### src/rtl/serial_add_sched_if.sv
// Request/result bundle for the bit-serial add scheduler.
// Sub-select lines exist only when SERIAL_ADD_SUB_EN is defined.
interface serial_add_sched_if #(
  parameter int WIDTH = 8
);
  logic             req0;
  logic [WIDTH-1:0] a0;
  logic [WIDTH-1:0] b0;
  logic             cin0;
  logic             req1;
  logic [WIDTH-1:0] a1;
  logic [WIDTH-1:0] b1;
  logic             cin1;
`ifdef SERIAL_ADD_SUB_EN
  logic             sub0;
  logic             sub1;
`endif
  logic             gnt0;
  logic             gnt1;
  logic             busy;
  logic             res_valid;
  logic             res_id;
  logic [WIDTH-1:0] res_sum;
  logic             res_cout;

  modport master (
`ifdef SERIAL_ADD_SUB_EN
    output sub0, sub1,
`endif
    output req0, a0, b0, cin0,
    output req1, a1, b1, cin1,
    input  gnt0, gnt1, busy,
    input  res_valid, res_id,
    input  res_sum, res_cout
  );

  modport slave (
`ifdef SERIAL_ADD_SUB_EN
    input  sub0, sub1,
`endif
    input  req0, a0, b0, cin0,
    input  req1, a1, b1, cin1,
    output gnt0, gnt1, busy,
    output res_valid, res_id,
    output res_sum, res_cout
  );
endinterface

### src/rtl/serial_add_sched.sv
// Round-robin bit-serial adder sharing one full-adder cell.
// Define SERIAL_ADD_SUB_EN to add per-requester subtract.
module serial_add_sched #(
  parameter int WIDTH = 8
) (
  input  logic              clk,
  input  logic              rst,
  serial_add_sched_if.slave bus
);
  localparam int CW = (WIDTH > 1) ? $clog2(WIDTH) : 1;

  typedef enum logic [1:0] {
    IDLE,
    RUN,
    DONE
  } state_t;

  state_t           state_q;
  logic [WIDTH-1:0] opa_q;
  logic [WIDTH-1:0] opb_q;
  logic [WIDTH-1:0] acc_q;
  logic [WIDTH-1:0] sum_q;
  logic [CW-1:0]    cnt_q;
  logic             carry_q;
  logic             id_q;
  logic             ptr_q;
  logic             gnt0_q;
  logic             gnt1_q;
  logic             valid_q;
  logic             rid_q;
  logic             cout_q;

  logic             fa_s;
  logic             fa_c;
  logic [WIDTH-1:0] acc_d;
  logic             pick1;
  logic [WIDTH-1:0] opa_d;
  logic [WIDTH-1:0] opb_d;
  logic             carry_d;

  always_comb begin
    fa_s = opa_q[0] ^ opb_q[0] ^ carry_q;
    fa_c = (opa_q[0] & opb_q[0])
         | (carry_q & (opa_q[0] ^ opb_q[0]));
    acc_d = acc_q >> 1;
    acc_d[WIDTH-1] = fa_s;
  end

  // Ties go to whichever side was not served last.
  always_comb begin
    pick1   = bus.req1 & (~bus.req0 | ~ptr_q);
    opa_d   = pick1 ? bus.a1 : bus.a0;
    opb_d   = pick1 ? bus.b1 : bus.b0;
    carry_d = pick1 ? bus.cin1 : bus.cin0;
`ifdef SERIAL_ADD_SUB_EN
    if (pick1 ? bus.sub1 : bus.sub0) begin
      opb_d   = ~opb_d;
      carry_d = 1'b1;
    end
`endif
  end

  always_ff @(posedge clk) begin
    if (rst) begin
      state_q <= IDLE;
      opa_q   <= '0;
      opb_q   <= '0;
      acc_q   <= '0;
      sum_q   <= '0;
      cnt_q   <= '0;
      carry_q <= 1'b0;
      id_q    <= 1'b0;
      ptr_q   <= 1'b1;
      gnt0_q  <= 1'b0;
      gnt1_q  <= 1'b0;
      valid_q <= 1'b0;
      rid_q   <= 1'b0;
      cout_q  <= 1'b0;
    end else begin
      gnt0_q  <= 1'b0;
      gnt1_q  <= 1'b0;
      valid_q <= 1'b0;
      unique case (state_q)
        IDLE: begin
          if (bus.req0 | bus.req1) begin
            opa_q   <= opa_d;
            opb_q   <= opb_d;
            carry_q <= carry_d;
            id_q    <= pick1;
            ptr_q   <= pick1;
            cnt_q   <= '0;
            gnt0_q  <= ~pick1;
            gnt1_q  <= pick1;
            state_q <= RUN;
          end
        end
        RUN: begin
          opa_q   <= opa_q >> 1;
          opb_q   <= opb_q >> 1;
          carry_q <= fa_c;
          acc_q   <= acc_d;
          cnt_q   <= cnt_q + 1'b1;
          if (cnt_q == CW'(WIDTH - 1)) begin
            state_q <= DONE;
            sum_q   <= acc_d;
            cout_q  <= fa_c;
            rid_q   <= id_q;
            valid_q <= 1'b1;
          end
        end
        DONE: state_q <= IDLE;
        default: state_q <= IDLE;
      endcase
    end
  end

  assign bus.gnt0      = gnt0_q;
  assign bus.gnt1      = gnt1_q;
  assign bus.busy      = (state_q != IDLE);
  assign bus.res_valid = valid_q;
  assign bus.res_id    = rid_q;
  assign bus.res_sum   = sum_q;
  assign bus.res_cout  = cout_q;
endmodule

### src/flat_wrapper.sv
// flat-port wrapper written by rule: the top's interface ports become plain ports
module serial_add_sched_flat 
#(
  parameter int WIDTH = 8
)
  (clk, rst, bus_req0, bus_a0, bus_b0, bus_cin0, bus_req1, bus_a1, bus_b1, bus_cin1, bus_gnt0, bus_gnt1, bus_busy, bus_res_valid, bus_res_id, bus_res_sum, bus_res_cout);
  serial_add_sched_if #(.WIDTH(WIDTH)) bus_i ();
  input  logic clk;
  input  logic rst;
  input wire logic [$bits(bus_i.req0)-1:0] bus_req0;
  input wire logic [$bits(bus_i.a0)-1:0] bus_a0;
  input wire logic [$bits(bus_i.b0)-1:0] bus_b0;
  input wire logic [$bits(bus_i.cin0)-1:0] bus_cin0;
  input wire logic [$bits(bus_i.req1)-1:0] bus_req1;
  input wire logic [$bits(bus_i.a1)-1:0] bus_a1;
  input wire logic [$bits(bus_i.b1)-1:0] bus_b1;
  input wire logic [$bits(bus_i.cin1)-1:0] bus_cin1;
  output wire logic [$bits(bus_i.gnt0)-1:0] bus_gnt0;
  output wire logic [$bits(bus_i.gnt1)-1:0] bus_gnt1;
  output wire logic [$bits(bus_i.busy)-1:0] bus_busy;
  output wire logic [$bits(bus_i.res_valid)-1:0] bus_res_valid;
  output wire logic [$bits(bus_i.res_id)-1:0] bus_res_id;
  output wire logic [$bits(bus_i.res_sum)-1:0] bus_res_sum;
  output wire logic [$bits(bus_i.res_cout)-1:0] bus_res_cout;
  assign bus_i.req0 = bus_req0;
  assign bus_i.a0 = bus_a0;
  assign bus_i.b0 = bus_b0;
  assign bus_i.cin0 = bus_cin0;
  assign bus_i.req1 = bus_req1;
  assign bus_i.a1 = bus_a1;
  assign bus_i.b1 = bus_b1;
  assign bus_i.cin1 = bus_cin1;
  assign bus_gnt0 = bus_i.gnt0;
  assign bus_gnt1 = bus_i.gnt1;
  assign bus_busy = bus_i.busy;
  assign bus_res_valid = bus_i.res_valid;
  assign bus_res_id = bus_i.res_id;
  assign bus_res_sum = bus_i.res_sum;
  assign bus_res_cout = bus_i.res_cout;
  serial_add_sched #(.WIDTH(WIDTH)) u_core (.clk(clk), .rst(rst), .bus(bus_i));
endmodule
### config.mk
export PLATFORM = ihp-sg13g2
export DESIGN_NAME = serial_add_sched_flat
export DESIGN_NICKNAME = d
export VERILOG_FILES = /design/src/rtl/serial_add_sched_if.sv /design/src/rtl/serial_add_sched.sv /design/src/flat_wrapper.sv
export SDC_FILE = /design/constraint.sdc
export NUM_CORES = 1
export LEC_CHECK = 0
export BUFFER_PORTS_ARGS = -buffer_cell sg13g2_buf_4
export CORE_MARGIN = 24
export CORE_UTILIZATION = 50
export CTS_CLUSTER_DIAMETER = 60
export DETAILED_ROUTE_END_ITERATION = 8
export PLACE_DENSITY = 0.84
export SETUP_SLACK_MARGIN = 0.3
export SYNTH_ARGS = -nofsm -noshare
export SYNTH_HDL_FRONTEND = slang
export SYNTH_SLANG_ARGS = --single-unit
### constraint.sdc
create_clock -name clk -period 1.9 [get_ports clk]
set_input_delay 0.095 -clock clk [delete_from_list [all_inputs] [get_ports clk]]
set_output_delay 0.095 -clock clk [all_outputs]
set_load 0.1 [all_outputs]
### ihp-sg13g2_excerpts/config.mk
# From ihp-sg13g2/config.mk (excerpt)
# A value set with ?= is a default, which the design's own settings replace.
export DONT_USE_CELLS += \
sg13g2_lgcp_1 \
sg13g2_sighold \
sg13g2_slgcp_1 \
sg13g2_dfrbp_2
export IO_PLACER_V ?= Metal2
export IO_PLACER_H ?= Metal3
export MIN_ROUTING_LAYER    ?= Metal2
export MAX_ROUTING_LAYER    ?= Metal5
### ihp-sg13g2_excerpts/tech.lef
# From ihp-sg13g2/lef/sg13g2_tech.lef (excerpt)
LAYER Metal1
  TYPE ROUTING ;
  DIRECTION HORIZONTAL ;
  PITCH 0.42 ;
  WIDTH 0.16 ;
END Metal1
LAYER Metal2
  TYPE ROUTING ;
  DIRECTION VERTICAL ;
  PITCH 0.48 ;
  WIDTH 0.20 ;
END Metal2
LAYER Metal3
  TYPE ROUTING ;
  DIRECTION HORIZONTAL ;
  PITCH 0.42 ;
  WIDTH 0.20 ;
END Metal3
LAYER Metal4
  TYPE ROUTING ;
  DIRECTION VERTICAL ;
  PITCH 0.48 ;
  WIDTH 0.20 ;
END Metal4
LAYER Metal5
  TYPE ROUTING ;
  DIRECTION HORIZONTAL ;
  PITCH 0.42 ;
  WIDTH 0.20 ;
END Metal5
# From ihp-sg13g2/lef/sg13g2_stdcell.lef (excerpt)
SITE CoreSite
  CLASS CORE ;
  SIZE 0.48 BY 3.78 ;
END CoreSite
### ihp-sg13g2_excerpts/setRC.tcl
# From ihp-sg13g2/setRC.tcl (excerpt)
# Resistance in kohm and capacitance in pF, per um of wire. Final timing uses extracted values instead.
set_layer_rc -layer Metal2 -resistance 2.53519E-03 -capacitance 1.69121E-04
set_layer_rc -layer Metal3 -resistance 1.54329E-03 -capacitance 1.82832E-04
set_layer_rc -layer Metal4 -resistance 6.31424E-04 -capacitance 1.66454E-04
set_layer_rc -layer Metal5 -resistance 6.84051E-04 -capacitance 8.57431E-05
set_wire_rc -signal -resistance 2.07259E-03 -capacitance 1.73072E-04
set_wire_rc -clock -resistance 2.48603E-03 -capacitance 1.44812E-04
### ihp-sg13g2_excerpts/cells.lib
/* Excerpt of the cell library that the flow read, with its values unchanged. Cells: for some kinds
   of gate, the type with the most instances after synthesis (run 1). Some cells of the worst setup
   path after synthesis (run 1) are included. Some of that path's arcs have their delay table, with
   only the index points near the path's slews and loads. Where several tables fit an arc's edges,
   the slowest sets its delay; tables that set no delay on this path are left out. Other cells,
   attributes and tables are omitted. */
/* ihp-sg13g2/lib/sg13g2_stdcell_typ_1p20V_25C.lib */
library (sg13g2_stdcell_typ_1p20V_25C) {
  delay_model : table_lookup;
  capacitive_load_unit (1,pf);
  leakage_power_unit : "1pW";
  time_unit : "1ns";
  voltage_unit : "1V";
  nom_temperature : 25;
  nom_voltage : 1.2;
  operating_conditions (sg13g2_stdcell_typ_1p20V_25C) {
    process : 1;
    temperature : 25;
    voltage : 1.2;
  }
  lu_table_template (TIMING_DELAY_7x7ds1) {
    variable_1 : input_net_transition;
    variable_2 : total_output_net_capacitance;
  }
  cell (sg13g2_a21o_1) {
    area : 12.7008;
    pin (X) {
      direction : "output";
      function : "((A1*A2)+B1)";
      timing () {
        related_pin : "A1";
        timing_sense : positive_unate;
        timing_type : combinational;
        when : "!B1";
        cell_rise (TIMING_DELAY_7x7ds1) {
          index_1 ("0.0186, 0.0966");
          index_2 ("0.001, 0.0234");
          values ( \
            "0.0807687, 0.15146", \
            "0.116643, 0.187459" \
          );
        }
      }
    }
    pin (A1) {
      direction : "input";
      capacitance : 0.00271758;
    }
    pin (A2) {
      direction : "input";
      capacitance : 0.00280734;
    }
    pin (B1) {
      direction : "input";
      capacitance : 0.00263163;
    }
  }
  cell (sg13g2_a21oi_1) {
    area : 9.072;
    cell_leakage_power : 114.477;
    pin (Y) {
      direction : "output";
      function : "!((A1*A2)+B1)";
    }
    pin (A1) {
      direction : "input";
      capacitance : 0.00301392;
    }
    pin (A2) {
      direction : "input";
      capacitance : 0.00304949;
    }
    pin (B1) {
      direction : "input";
      capacitance : 0.00287829;
    }
  }
  cell (sg13g2_buf_8) {
    area : 23.5872;
    pin (X) {
      direction : "output";
      function : "A";
      timing () {
        related_pin : "A";
        timing_sense : positive_unate;
        timing_type : combinational;
        cell_rise (TIMING_DELAY_7x7ds1) {
          index_1 ("0.174, 0.3294, 0.6408");
          index_2 ("0.001, 0.1872, 0.312");
          values ( \
            "0.118276, 0.194256, 0.23788", \
            "0.153844, 0.234287, 0.277558", \
            "0.202884, 0.292883, 0.335451" \
          );
        }
        cell_fall (TIMING_DELAY_7x7ds1) {
          index_1 ("0.0186, 0.0966");
          index_2 ("0.001, 0.1872");
          values ( \
            "0.0630408, 0.128584", \
            "0.100198, 0.166951" \
          );
        }
      }
    }
    pin (A) {
      direction : "input";
      capacitance : 0.00856578;
    }
  }
  cell (sg13g2_dfrbpq_1) {
    area : 48.9888;
    cell_leakage_power : 510.516;
    pin (Q) {
      direction : "output";
      function : "IQ";
      timing () {
        related_pin : "CLK";
        timing_sense : non_unate;
        timing_type : rising_edge;
        cell_fall (TIMING_DELAY_7x7ds1) {
          index_1 ("0.0186, 0.0966");
          index_2 ("0.001, 0.0234, 0.039");
          values ( \
            "0.154285, 0.209118, 0.243731", \
            "0.191894, 0.246853, 0.281603" \
          );
        }
      }
    }
    pin (CLK) {
      direction : "input";
      capacitance : 0.00276968;
    }
    pin (D) {
      direction : "input";
      capacitance : 0.00141962;
    }
    pin (RESET_B) {
      direction : "input";
      capacitance : 0.00508666;
    }
    ff (IQ,IQN) {
      clear : "RESET_B'";
      clocked_on : "CLK";
      next_state : "D";
    }
  }
  cell (sg13g2_inv_4) {
    area : 10.8864;
    pin (Y) {
      direction : "output";
      function : "!(A)";
      timing () {
        related_pin : "A";
        timing_sense : negative_unate;
        timing_type : combinational;
        cell_fall (TIMING_DELAY_7x7ds1) {
          index_1 ("0.0966, 0.174, 0.3294");
          index_2 ("0.001, 0.0936, 0.156, 0.2592");
          values ( \
            "0.0319803, 0.117677, 0.155566, 0.214491", \
            "0.0399339, 0.151627, 0.196367, 0.260684", \
            "0.0498548, 0.202455, 0.260076, 0.338028" \
          );
        }
      }
    }
    pin (A) {
      direction : "input";
      capacitance : 0.0112211;
    }
  }
  cell (sg13g2_nand2_1) {
    area : 7.2576;
    cell_leakage_power : 81.2456;
    pin (Y) {
      direction : "output";
      function : "!(A*B)";
    }
    pin (A) {
      direction : "input";
      capacitance : 0.00288593;
    }
    pin (B) {
      direction : "input";
      capacitance : 0.00297812;
    }
  }
  cell (sg13g2_nor3_2) {
    area : 16.3296;
    pin (Y) {
      direction : "output";
      function : "!(A+B+C)";
      timing () {
        related_pin : "B";
        timing_sense : negative_unate;
        timing_type : combinational;
        cell_rise (TIMING_DELAY_7x7ds1) {
          index_1 ("0.0966, 0.174");
          index_2 ("0.001, 0.0468");
          values ( \
            "0.0892436, 0.298488", \
            "0.103805, 0.324675" \
          );
        }
      }
    }
    pin (A) {
      direction : "input";
      capacitance : 0.00575969;
    }
    pin (B) {
      direction : "input";
      capacitance : 0.0057518;
    }
    pin (C) {
      direction : "input";
      capacitance : 0.00557185;
    }
  }
}
-- Word-level counts from Yosys, hierarchy flattened
Cells that the tools add are included.
- word-level logic and storage cells: 57
- output and inout bits: 14
- register bits: 45
- add/sub/neg operators: 1
- reductions and logical operators: 9
- bitwise logic cells: 14
- muxes and demuxes: 15
- equal/unequal tests: 4
- operators by type and width (kind ; count):
    $mux W8 ; 4
    $pmux W8 S2 ; 2
    $reduce_and A2 Y1 ; 4
    $not A1 Y1 ; 6
    $pmux W3 S2 ; 1
    $mux W2 ; 2
    $ne A2 B1 Y1 const B ; 2
    $pmux W2 S2 ; 1
    $reduce_bool A2 Y1 ; 2
    $add A3 B1 Y3 const B ; 1
    $and A1 B1 Y1 ; 3
    $eq A3 B3 Y1 const B ; 1
    $mux W1 ; 3
    $mux W3 ; 1
    $or A1 B1 Y1 ; 3
    $reduce_or A3 Y1 ; 1
    $eq A2 B1 Y1 const B ; 1
    $logic_not A2 Y1 ; 1
    $pmux W1 S2 ; 1
    $reduce_or A2 Y1 ; 1
    $xor A1 B1 Y1 ; 2

-- Longest topological paths before layout
Gate-level depths: netlist (run 1).
- depth in word-level cells: 6
- depth in mapped cells: 6
- depth with buffers taken out: 5

-- Worst setup path before layout (run 1)
OpenSTA, ideal clock, no wires.
- kind: register -> register
- start point: register u_core.state_q[1]
- end point: register u_core.opa_q[4]
- data arrival time: 0.942 ns
- data required time: 1.784 ns
- library setup time: 0.116 ns
- path buffers: 2
- stages on the path, launching flop included: 7
- path slack: 0.842 ns
- cell sequence: dfrbpq_1 -> buf_8 -> nor2_2 -> inv_4 -> nor3_2 -> buf_8 -> a21o_1
- longest elaborated chain between the ends: 3
- ends and longest elaborated chain (element ; line ; text):
    from (decl) ; serial_add_sched.sv:18 ; state_t state_q;
    from (signal assigned) ; serial_add_sched.sv:65 ; state_q <= IDLE;
    from (signal assigned) ; serial_add_sched.sv:94 ; state_q <= RUN;
    from (signal assigned) ; serial_add_sched.sv:104 ; state_q <= DONE;
    $logic_not A2 Y1 or $eq A2 B1 Y1 (tied branches) ; serial_add_sched.sv:83 ; unique case (state_q)
    $ne A2 B1 Y1 (no line) or $reduce_bool A2 Y1 (tied branches) ; - ;
    $reduce_and A2 Y1 (no line) ; - ;
    to (signal assigned) ; serial_add_sched.sv:86 ; opa_q <= opa_d;
    to (signal assigned) ; serial_add_sched.sv:98 ; opa_q <= opa_q >> 1;
    to (decl) ; serial_add_sched.sv:19 ; logic [WIDTH-1:0] opa_q;
Parallel ways exist; a longest one is shown, timed or not.
A chain may end at the register's enable or synchronous reset.

-- Worst setup path in the final report (run 1)
- start point: register u_core.state_q[1]
- end point: register u_core.opb_q[6]
- longest elaborated chain between the ends: 3
- ends and longest elaborated chain (element ; line ; text):
    $logic_not A2 Y1 or $eq A2 B1 Y1 (tied branches) ; serial_add_sched.sv:83 ;
    $ne A2 B1 Y1 (no line) or $reduce_bool A2 Y1 (tied branches) ; - ;
    $reduce_and A2 Y1 (no line) ; - ;
    to (signal assigned) ; serial_add_sched.sv:87 ; opb_q <= opb_d;
    to (signal assigned) ; serial_add_sched.sv:99 ; opb_q <= opb_q >> 1;
    to (decl) ; serial_add_sched.sv:20 ; logic [WIDTH-1:0] opb_q;
Parallel ways exist; a longest one is shown, timed or not.

-- The excerpt's cells in the synthesized netlist (run 1)
- cells by type (cell ; count ; area of all instances (µm²)):
    nand2_1 ; 51 ; 370.1
    dfrbpq_1 ; 44 ; 2155.5
    a21oi_1 ; 37 ; 335.7
    a21o_1 ; 16 ; 203.2
    buf_8 ; 3 ; 70.8
    nor3_2 ; 2 ; 32.7
    inv_4 ; 1 ; 10.9
    other types (21) ; 92 ; 948.8
    total ; 246 ; 4127.6

-- Slew, load and delay along the worst setup path after synthesis (run 1)
OpenSTA, ideal clock, no wires.
- kind: register -> register
- clock arrival at the launching flip-flop: 0.0000 ns
- arcs (cell ; pins ; transitions ; slew at the input (ns) ; fanout ; output load (pF) ; arc delay (ns)):
    dfrbpq_1 ; CLK -> Q ; rise -> fall ; 0.0000 ; 2 ; 0.0106 ; 0.1689
    buf_8 ; A -> X ; fall -> fall ; 0.0421 ; 10 ; 0.0320 ; 0.0852
    nor2_2 ; A -> Y ; fall -> rise ; 0.0282 ; 7 ; 0.0299 ; 0.1289
    inv_4 ; A -> Y ; rise -> fall ; 0.1426 ; 3 ; 0.1088 ; 0.1481
    nor3_2 ; B -> Y ; fall -> rise ; 0.1109 ; 6 ; 0.0225 ; 0.1910
    buf_8 ; A -> X ; rise -> rise ; 0.1795 ; 10 ; 0.0271 ; 0.1302
    a21o_1 ; A1 -> X ; rise -> rise ; 0.0344 ; 1 ; 0.0014 ; 0.0893
- data arrival time: 0.9416 ns
- data required time: 1.7835 ns
- path slack: 0.8419 ns

==> results.json, run 1 <==
{
  "gp_congestion": 0.512,
  "antenna-diode-count": 0,
  "setup_viol": 0,
  "synthTopCellsByArea": "dfrbpq_1, nand2_1, a21oi_1, mux2_1, a21o_1",
  "yosys.area_share.simple": 0.175,
  "wl_metal2_um": 4250,
  "outcome": "finished clean",
  "ys_ff_latch": 44,
  "muxShareOfSynthArea": 0.0615,
  "crit_type": "flop to flop",
  "yosysUniqueCellTypes": 28,
  "nets": 391,
  "synthCells": 246,
  "clk_latency_ps": 220,
  "comb_power_share": 0.102,
  "hold_buffers": 0,
  "synth_compound_area_frac": 0.178,
  "wl_metal4_um": 134,
  "final_cells": 355,
  "route.metal3.wl_um": 3230,
  "cts_setup_buffers": 0,
  "core-area_mm2": 0.00789,
  "finalSetupTns_ps": 0,
  "worstSetupEndpointType": "flop",
  "design_area_mm2": 0.00528,
  "cts_tree": "done",
  "yosys_most_used_dff": "dfrbpq_1",
  "grt_max_degree": 9,
  "dp_hpwl_um": 6140,
  "numCtsBuffers": 9,
  "rsz0062_at_grt": "false",
  "skew_ps": 7.16,
  "nFillCells": 399,
  "cp_max_fo": 8,
  "root_buffer": "buf_4",
  "drc": 0,
  "worstPathArrival_ps": 1310,
  "clock-sinks": 44,
  "via_per_inst": 5.37,
  "ys_seq_area_frac": 0.522,
  "maxSlewHeadroom": 0.872,
  "place_area_mm2": 0.00513,
  "post-route-period-util": 0.633,
  "rows": 23,
  "drv_fanout": 0,
  "die_y_um": 139,
  "cts_max_level": 3,
  "hp-class": "input pin to flop",
  "leakage_uw": 0.192,
  "final-hold-violation-count": 0,
  "switching_share": 0.171,
  "peakVddDrop_mv": 3.20,
  "startpoint_type": "flop",
  "yosys.area.top_type_share": 0.522,
  "ys_warn_count": 1,
  "ant_nets": 0,
  "synth_comb_area_leader": "compound AO/OA/AOI/OAI gates",
  "tap_cells": 0,
  "period_needed_ps": 1200,
  "antenna_found_initial": 0,
  "io_pins": 52,
  "syn_area_mm2": 0.00413,
  "grt_pass1_vias": 2011,
  "drt_iter0_markers": 92,
  "tightest_slew_ps": 322,
  "power.switching_uw": 325,
  "cts_resized": 0,
  "dpl.cell_count": 342,
  "dieArea_mm2": 0.0193,
  "grtUsageTotal": 0.0567,
  "drt_wl_total_um": 7620,
  "cp.required_ps": 2010,
  "p_seq_frac": 0.694,
  "intPower_uw": 1580,
  "first_pass_iters": 4,
  "overflow": 0,
  "syn2layout_area_growth_pct": 27.9,
  "yosysTopAreaCell": "dfrbpq_1",
  "clockPowerShare": 0.204,
  "clock.fmax_mhz": 831,
  "maxCapViolations": 0,
  "synth_xor_area_frac": 0.00703,
  "total_power_uw": 1900,
  "drive_gt1_frac": 0.183,
  "vias": 1907,
  "syn_area_per_cell_um2": 16.8,
  "utilization": 0.669,
  "io_buffers": 51,
  "clkTransAtPathRegs_ps": 50,
  "start_util": 0.523,
  "grt_pass1_wl_um": 12400,
  "die_x_um": 139,
  "slew_violations": 0,
  "cellPowerDensity_mw_per_mm2": 360,
  "post_drt_wl_per_cell_um": 21.5,
  "cts_buffer_depth": 2
}
cell families (layout without fill, tap and decap cells):
logic type | Yosys count | after routing
compound gates | 74 | 74
xor+xnor | 2 | 2
buf+inv | 22 | 88
flops | 44 | 44
mux | 14 | 14
other cells | 1 | 44
simple gates | 89 | 89
metrics by stage:
stage	hold WS (ps)	setup slack (ps)
2_1_floorplan	236	842
5_1_grt	72.9	571
3_3_place_gp	282	718
3_5_place_dp	289	711
6_report	76.7	697
4_1_cts	61.3	693
placed cells by master (no fill, tap or decap), types with 3 or more instances in the layout:
master,netlist,layout
nor3_1,3,3
dfrbpq_1,44,44
buf_4,2,60
a21o_1,16,16
a21oi_1,37,37
o21ai_1,18,18
inv_1,4,8
nand2_1,51,51
nor2_1,13,13
nand2b_1,6,6
buf_1,9,19
tiehi,1,44
a22oi_1,3,3
mux2_1,14,14
per-layer routing:
metal / GRT usage / up-vias / part of all wire
Metal2: 0.147 / 834 / 0.56
Metal4: 0 / 0 / 0.018
Metal1: - / 1039 / -
Metal3: 0.0866 / 34 / 0.42
Metal5: 0 / - / 0
Yosys cell counts, types with 2 or more instances:
| cell type | n |
|---|---|
| a21o_1 | 16 |
| buf_8 | 3 |
| nand2_1 | 51 |
| o21ai_1 | 18 |
| nor2_1 | 13 |
| buf_4 | 2 |
| nor3_1 | 3 |
| buf_1 | 9 |
| xnor2_1 | 2 |
| or2_1 | 2 |
| mux2_1 | 14 |
| nor3_2 | 2 |
| dfrbpq_1 | 44 |
| nand4_1 | 2 |
| a22oi_1 | 3 |
| nand3_1 | 2 |
| buf_2 | 3 |
| nor2b_1 | 2 |
| inv_1 | 4 |
| a21oi_1 | 37 |
| nand2b_1 | 6 |
| nand3b_1 | 2 |
sequential cells by signal, indices dropped and copies added, names as in the netlist:
signal and count:
u_core.bus.res_cout 1, u_core.id_q 1, u_core.bus.res_sum 8, u_core.cnt_q 3, u_core.opb_q 8, u_core.carry_q 1, u_core.bus.gnt1 1, u_core.acc_q 7
u_core.bus.gnt0 1, u_core.bus.res_id 1, u_core.bus.res_valid 1, u_core.opa_q 8, u_core.ptr_q 1, u_core.state_q 2
power by group through the flow:
stage | Sequential, uW | Clock, uW | Combinational (uW)
after floorplan | 1340 | 0 | 122
after global placement | 1330 | 0 | 188
after detailed placement | 1340 | 0 | 193
after CTS | 1320 | 402 | 193
after global routing | 1320 | 443 | 214
final | 1320 | 387 | 194
path summary, 6_finish.rpt:
kind / start / to / slack (ps) / cells after the start
max: u_core.state_q[1] / u_core.opb_q[6] / 700 / 5
min reg2reg: u_core.acc_q[1] / u_core.bus.res_sum[0] / 300 / 2
max reg2reg: u_core.state_q[1] / u_core.opb_q[6] / 700 / 5
min: bus_b1[7] / u_core.opb_q[7] / 80 / 3
cell type report:
| type | instances | area [um^2] | area share |
|---|---|---|---|
| flip-flops and latches | 44 | 2160 | 0.408 |
| multi-input cells | 179 | 1740 | 0.330 |
| repair buffers | 70 | 878 | 0.166 |
| tie cells | 44 | 319 | 0.0605 |
| clock buffers | 9 | 131 | 0.0248 |
| inverters | 5 | 32.7 | 0.00619 |
| clock inverters | 4 | 21.8 | 0.00413 |
critical path, cell delays in order (launching register included):
cell and delay, ps:
dfrbpq_1 240, nor2_2 180, inv_4 60, nor3_2 220, buf_1 240, a21o_1 150
Power figures use the tool's default switching activity.
==> inputs of run 2 (changes only) <==
--- a/config.mk
+++ b/config.mk
@@ -5,6 +5,7 @@
 export SDC_FILE = /design/constraint.sdc
 export NUM_CORES = 1
 export LEC_CHECK = 0
+export ABC_AREA = 1
 export BUFFER_PORTS_ARGS = -buffer_cell sg13g2_buf_4
 export CORE_MARGIN = 24
 export CORE_UTILIZATION = 50
==> constraint.sdc (replaced) <==
create_clock -name clk -period 1.3 [get_ports clk]
set_input_delay 0.065 -clock clk [delete_from_list [all_inputs] [get_ports clk]]
set_output_delay 0.065 -clock clk [all_outputs]
set_load 0.1 [all_outputs]
==> run 2 against run 1 <==
Compared with the run above:
- synthesized cell count rose by 14%
- power increased by 48%
- cell area up 0.89%
- die area fell by 1.5%
- wire length rose by 1.2%
- clock skew is 2.1 ps lower
- hold slack better by 18 ps
- non-clock buffer count is 5 higher
- clock power grew 43%
- sequential power rose by 48%
- register-to-register slack got worse by 330 ps
- largest cell class unchanged
- largest power group unchanged
==> results.json, run 2 <==
{
  "outcome": "finished clean",
  "leakage_uw": 0.184,
  "drive_gt1_frac": 0.198,
  "grt_pass1_wl_um": 12000,
  "final-hold-violation-count": 0,
  "syn_area_per_cell_um2": 14.4,
  "maxSlewHeadroom": 0.925,
  "gp_congestion": 0.515,
  "antenna-diode-count": 0,
  "clk_latency_ps": 220,
  "hp-class": "input pin to flop",
  "cp.required_ps": 1410,
  "crit_type": "flop to flop",
  "clock-sinks": 44,
  "core-area_mm2": 0.00780,
  "yosys.area_share.simple": 0.276,
  "grt_max_degree": 9,
  "io_buffers": 51,
  "dpl.cell_count": 380,
  "root_buffer": "buf_4",
  "clock.fmax_mhz": 1070,
  "multiInputGateArea_mm2": 0.00162,
  "drc": 0,
  "dp_hpwl_um": 6210,
  "yosysTopAreaCell": "dfrbpq_1",
  "yosysMostFrequentCell": "nand2_1",
  "yosysUniqueCellTypes": 22,
  "ant_nets": 0,
  "vias": 1981,
  "synthTopCellsByArea": "dfrbpq_1, nand2_1, a21oi_1, nor2_1, o21ai_1",
  "mostFrequentLayoutCell": "nand2_1",
  "peakVddDrop_mv": 5.75,
  "period_needed_ps": 936,
  "io_pins": 52,
  "final_cells": 399,
  "slew_violations": 0,
  "yosys_most_used_dff": "dfrbpq_1",
  "maxCapViolations": 0,
  "clkTransAtPathRegs_ps": 40,
  "dieArea_mm2": 0.0190,
  "via_per_inst": 4.96,
  "post_drt_wl_per_cell_um": 19.3,
  "rows": 23,
  "ys_seq_area_frac": 0.534,
  "synth_comb_area_leader": "simple AND/OR/NAND/NOR gates",
  "rsz0062_at_grt": "false",
  "utilization": 0.682,
  "synth_common_cells": "nand2_1, dfrbpq_1, nor2_1, a21oi_1, inv_1",
  "skew_ps": 5.04,
  "start_util": 0.517,
  "drt_iter0_markers": 123,
  "drv_fanout": 0,
  "cts_buffer_depth": 2,
  "first_pass_iters": 4,
  "seq_area_mm2": 0.00216,
  "grtUsageTotal": 0.0559,
  "yosys.area.top_type_share": 0.534,
  "post-route-period-util": 0.720,
  "most-common-layout-cells": "nand2_1, buf_4, dfrbpq_1, tiehi, nor2_1",
  "cts_max_level": 3,
  "antenna_found_initial": 0,
  "die_y_um": 138,
  "syn_area_mm2": 0.00404,
  "finalSetupTns_ps": 0,
  "drt_wl_total_um": 7710,
  "overflow": 0,
  "grt_pass1_vias": 1931,
  "worstPathArrival_ps": 1050,
  "preCtsSetupSlack_ps": 261,
  "tightest_slew_ps": 189,
  "numCtsBuffers": 9,
  "cp_max_fo": 8,
  "nFillCells": 404,
  "startpoint_type": "flop",
  "tap_cells": 0,
  "muxShareOfSynthArea": 0,
  "worstSetupEndpointType": "flop",
  "synth_compound_area_frac": 0.119,
  "ys_ff_latch": 44,
  "cellPowerDensity_mw_per_mm2": 529,
  "syn2layout_area_growth_pct": 32.0,
  "synth_xor_area_frac": 0.00360,
  "cts_tree": "done",
  "nets": 435,
  "setup_viol": 0,
  "synthCells": 280,
  "finalWorstSetupSlack_ps": 364,
  "die_x_um": 138,
  "ys_warn_count": 1
}
## run 2: what timing repair did
item,CTS,global route
endpoints found under the hold margin,1,0
hold buffers,1,0
pin swaps,1,2
setup buffers,2,3
resized for setup,3,6
endpoints found under the setup margin,9,18
## run 2: where the power goes
group / internal, uW / total, uW / switching (uW)
registers: 1920 / 1950 / 26.9
clock network: 263 / 555 / 292
logic: 135 / 318 / 183
total: 2320 / 2820 / 502
## run 2: area by class of cell
class                      count  area share
sequential                    44       0.405
timing repair buffer          75       0.176
multi-input combinational    200       0.304
clock buffer                   9      0.0245
tie                           44      0.0600
inverter                      23      0.0266
clock inverter                 4     0.00409
## run 2: worst max-delay path, cell delays in order, from the launching register on
cell and delay (ps):
dfrbpq_1 200, inv_2 40, nand2_1 50, nand2_2 140
buf_1 150, nand2_1 50, nand2_1 60, nor2_1 80
nor2_1 40
## run 2: kinds of logic after synthesis
group / count (synthesis)
AOI/OAI and AO/OA: 52
xor gates and xnor gates: 1
buffers and inverters: 35
DFF: 44
other: 1
and+or+nand+nor: 147
## run 2: worst paths after layout
path	from	end	slack [ps]	depth (start not counted)
hold reg to reg	u_core.bus.res_sum[4]	u_core.bus.res_sum[4]	300	2
setup / recovery	u_core.state_q[0]	u_core.opb_q[0]	360	8
hold / removal	bus_b1[7]	u_core.opb_q[7]	100	4
setup reg to reg	u_core.state_q[0]	u_core.opb_q[0]	360	8
## run 2: through the flow
stage	total power [uW]	area, um^2	hold WS (ps)
after floorplan	2150	4360	228
after global placement	2260	5100	232
after detailed placement	2270	5100	239
after CTS	2830	5290	86.8
after global routing	2930	5330	82.0
final	2820	5330	95.1
## run 2: per-layer routing
metal / GRT usage / wire, um / vias up
Metal1: - / - / 1109
Metal4: 0 / 147 / 0
Metal3: 0.0760 / 2920 / 24
Metal5: 0 / 0 / -
Metal2: 0.158 / 4640 / 848
==> inputs of run 3 (changes only) <==
==> constraint.sdc (replaced) <==
create_clock -name clk -period 0.95 [get_ports clk]
set_input_delay 0.0475 -clock clk [delete_from_list [all_inputs] [get_ports clk]]
set_output_delay 0.0475 -clock clk [all_outputs]
set_load 0.1 [all_outputs]
==> run 3 against run 2 <==
Compared with the run above:
- clock-buffer cell count grew 3
- cell area grew 20%
- combinational power is 120% higher
- register-to-register slack got worse by 330 ps
- sequential power is 37% higher
- critical endpoint is now u_core.cnt_q[2]
- setup slack got worse by 330 ps
- core utilization is 14 points higher
- global-route usage grew 1.2 points
- largest power group unchanged
- largest cell class unchanged
==> results.json, run 3 (synthesis gave the netlist of run 2 again) <==
{
  "skew_ps": 7.69,
  "cts_max_level": 3,
  "multiInputGateArea_mm2": 0.00197,
  "startpoint": "u_core.state_q[0]",
  "drt_wl_total_um": 10500,
  "peakVddDrop_mv": 11.3,
  "maxSlewHeadroom": 0.920,
  "outcome": "finished clean",
  "worstPathArrival_ps": 1030,
  "grt-busiest-layer": "Metal2",
  "clk_latency_ps": 240,
  "final_cells": 426,
  "core-area_mm2": 0.00780,
  "drive_gt1_frac": 0.460,
  "whs_ps": 54.1,
  "grt_max_degree": 9,
  "clock.fmax_mhz": 1090,
  "first_pass_iters": 4,
  "cp_max_fo": 4,
  "worstSetupEndpoint": "u_core.cnt_q[2]",
  "syn2layout_area_growth_pct": 58.8,
  "drv_fanout": 0,
  "cts_tree": "done",
  "start_util": 0.517,
  "nets": 459,
  "leakage_uw": 0.156,
  "hp-class": "input pin to flop",
  "io_buffers": 51,
  "seq_area_mm2": 0.00218,
  "root_buffer": "buf_4",
  "mostFrequentLayoutCell": "nand2_1",
  "use_metal4": 0.000722,
  "antenna-diode-count": 0,
  "r2r_end": "u_core.cnt_q[2]",
  "post_drt_wl_per_cell_um": 24.7,
  "crit_type": "flop to flop",
  "switching_share": 0.205,
  "final-hold-violation-count": 0,
  "drt_iter0_markers": 163,
  "die_x_um": 138,
  "power.switching_uw": 870,
  "grtUsageTotal": 0.0684,
  "r2r_cells": 8,
  "intPower_uw": 3370,
  "post-route-period-util": 0.963,
  "dieArea_mm2": 0.0190,
  "ant_nets": 0,
  "rsz0062_at_grt": "true",
  "tap_cells": 0,
  "min_delay_path_depth": 5,
  "io_pins": 52,
  "nFillCells": 267,
  "clkTransAtPathRegs_ps": 50,
  "rows": 23,
  "comb_power_share": 0.166,
  "place_area_mm2": 0.00520,
  "dpl.cell_count": 385,
  "grtUsagemetal2": 0.181,
  "design_area_mm2": 0.00641,
  "vias": 2305,
  "gp_congestion": 0.511,
  "r2r-start": "u_core.state_q[0]",
  "most-common-layout-cells": "nand2_1, buf_4, tiehi",
  "numCtsBuffers": 9,
  "drc": 0,
  "antenna_found_initial": 0,
  "dp_hpwl_um": 6400,
  "cp.required_ps": 1060,
  "grt_pass1_wl_um": 14600,
  "startpoint_type": "flop",
  "grt_pass1_vias": 2196,
  "period_needed_ps": 915,
  "slew_violations": 0,
  "via_per_inst": 5.41,
  "setup_viol": 0,
  "cts_buffer_depth": 2,
  "clockPowerShare": 0.202,
  "worstSetupEndpointType": "flop",
  "maxCapViolations": 0,
  "r2r_slack_ps": 30,
  "p_seq_frac": 0.632,
  "die_y_um": 138,
  "cellPowerDensity_mw_per_mm2": 662,
  "clock-sinks": 44,
  "grtUsagemetal3": 0.102,
  "tightest_slew_ps": 199,
  "overflow": 0
}
[run 3: worst min-delay path by stage]
| stage | start | slack [ps] | end |
|---|---|---|---|
| after detailed placement | rst | 210 | u_core.opa_q[5] |
| after CTS | bus_a1[0] | 50 | u_core.opa_q[0] |
| after floorplan | rst | 210 | u_core.cnt_q[1] |
| after global routing | bus_b1[3] | 40 | u_core.opb_q[3] |
| final | bus_a1[4] | 50 | u_core.opa_q[4] |
| after global placement | rst | 200 | u_core.opa_q[6] |
[run 3: area by class of cell]
cell class,count,area share
Multi-Input combinational cell,200,0.308
Sequential cell,44,0.341
Timing Repair Buffer,99,0.251
Tie cell,44,0.0498
Clock inverter,4,0.00340
Clock buffer,12,0.0238
Inverter,23,0.0241
[run 3: per-layer routing]
metal,routed length (um),part of all wire
Metal2,5750,0.55
Metal3,4090,0.39
Metal4,688,0.065
Metal5,0,0
[run 3: critical path, cell delays in order, from the launching register on]
cell	delay [ps]
dfrbpq_2	210
inv_4	30
nand2_2	40
nor2_2	60
inv_4	90
buf_8	90
nand2_1	90
nor2_1	80
nor2b_1	100
[run 3: metrics by stage]
| stage | worst slack, ps | utilization | setup TNS (ps) | power [uW] |
|---|---|---|---|---|
| finish | 34.8 | 0.821 | 0 | 4240 |
| CTS | 113 | 0.778 | 0 | 4120 |
| global route | -34.0 | 0.821 | -60.3 | 4390 |
| global placement | 73.7 | 0.666 | 0 | 3120 |
| detailed placement | 49.7 | 0.666 | 0 | 3130 |
| floorplan | -69.9 | - | -1100 | 2960 |
[run 3: power by group through the flow]
stage               clock (uW)  sequential (uW)  combinational [uW]
floorplan                    0             2700                 258
global placement             0             2690                 425
detailed placement           0             2700                 435
CTS                        848             2670                 596
global route               945             2680                 759
finish                     858             2680                 705
[run 3: repair_timing]
item / in CTS / in global routing
endpoints found under the setup margin: 52 / 57
setup buffers: 16 / 8
resized for setup: 104 / 49
endpoints found under the hold margin: 3 / 0
hold buffers: 1 / 0
pin swaps: 31 / 24
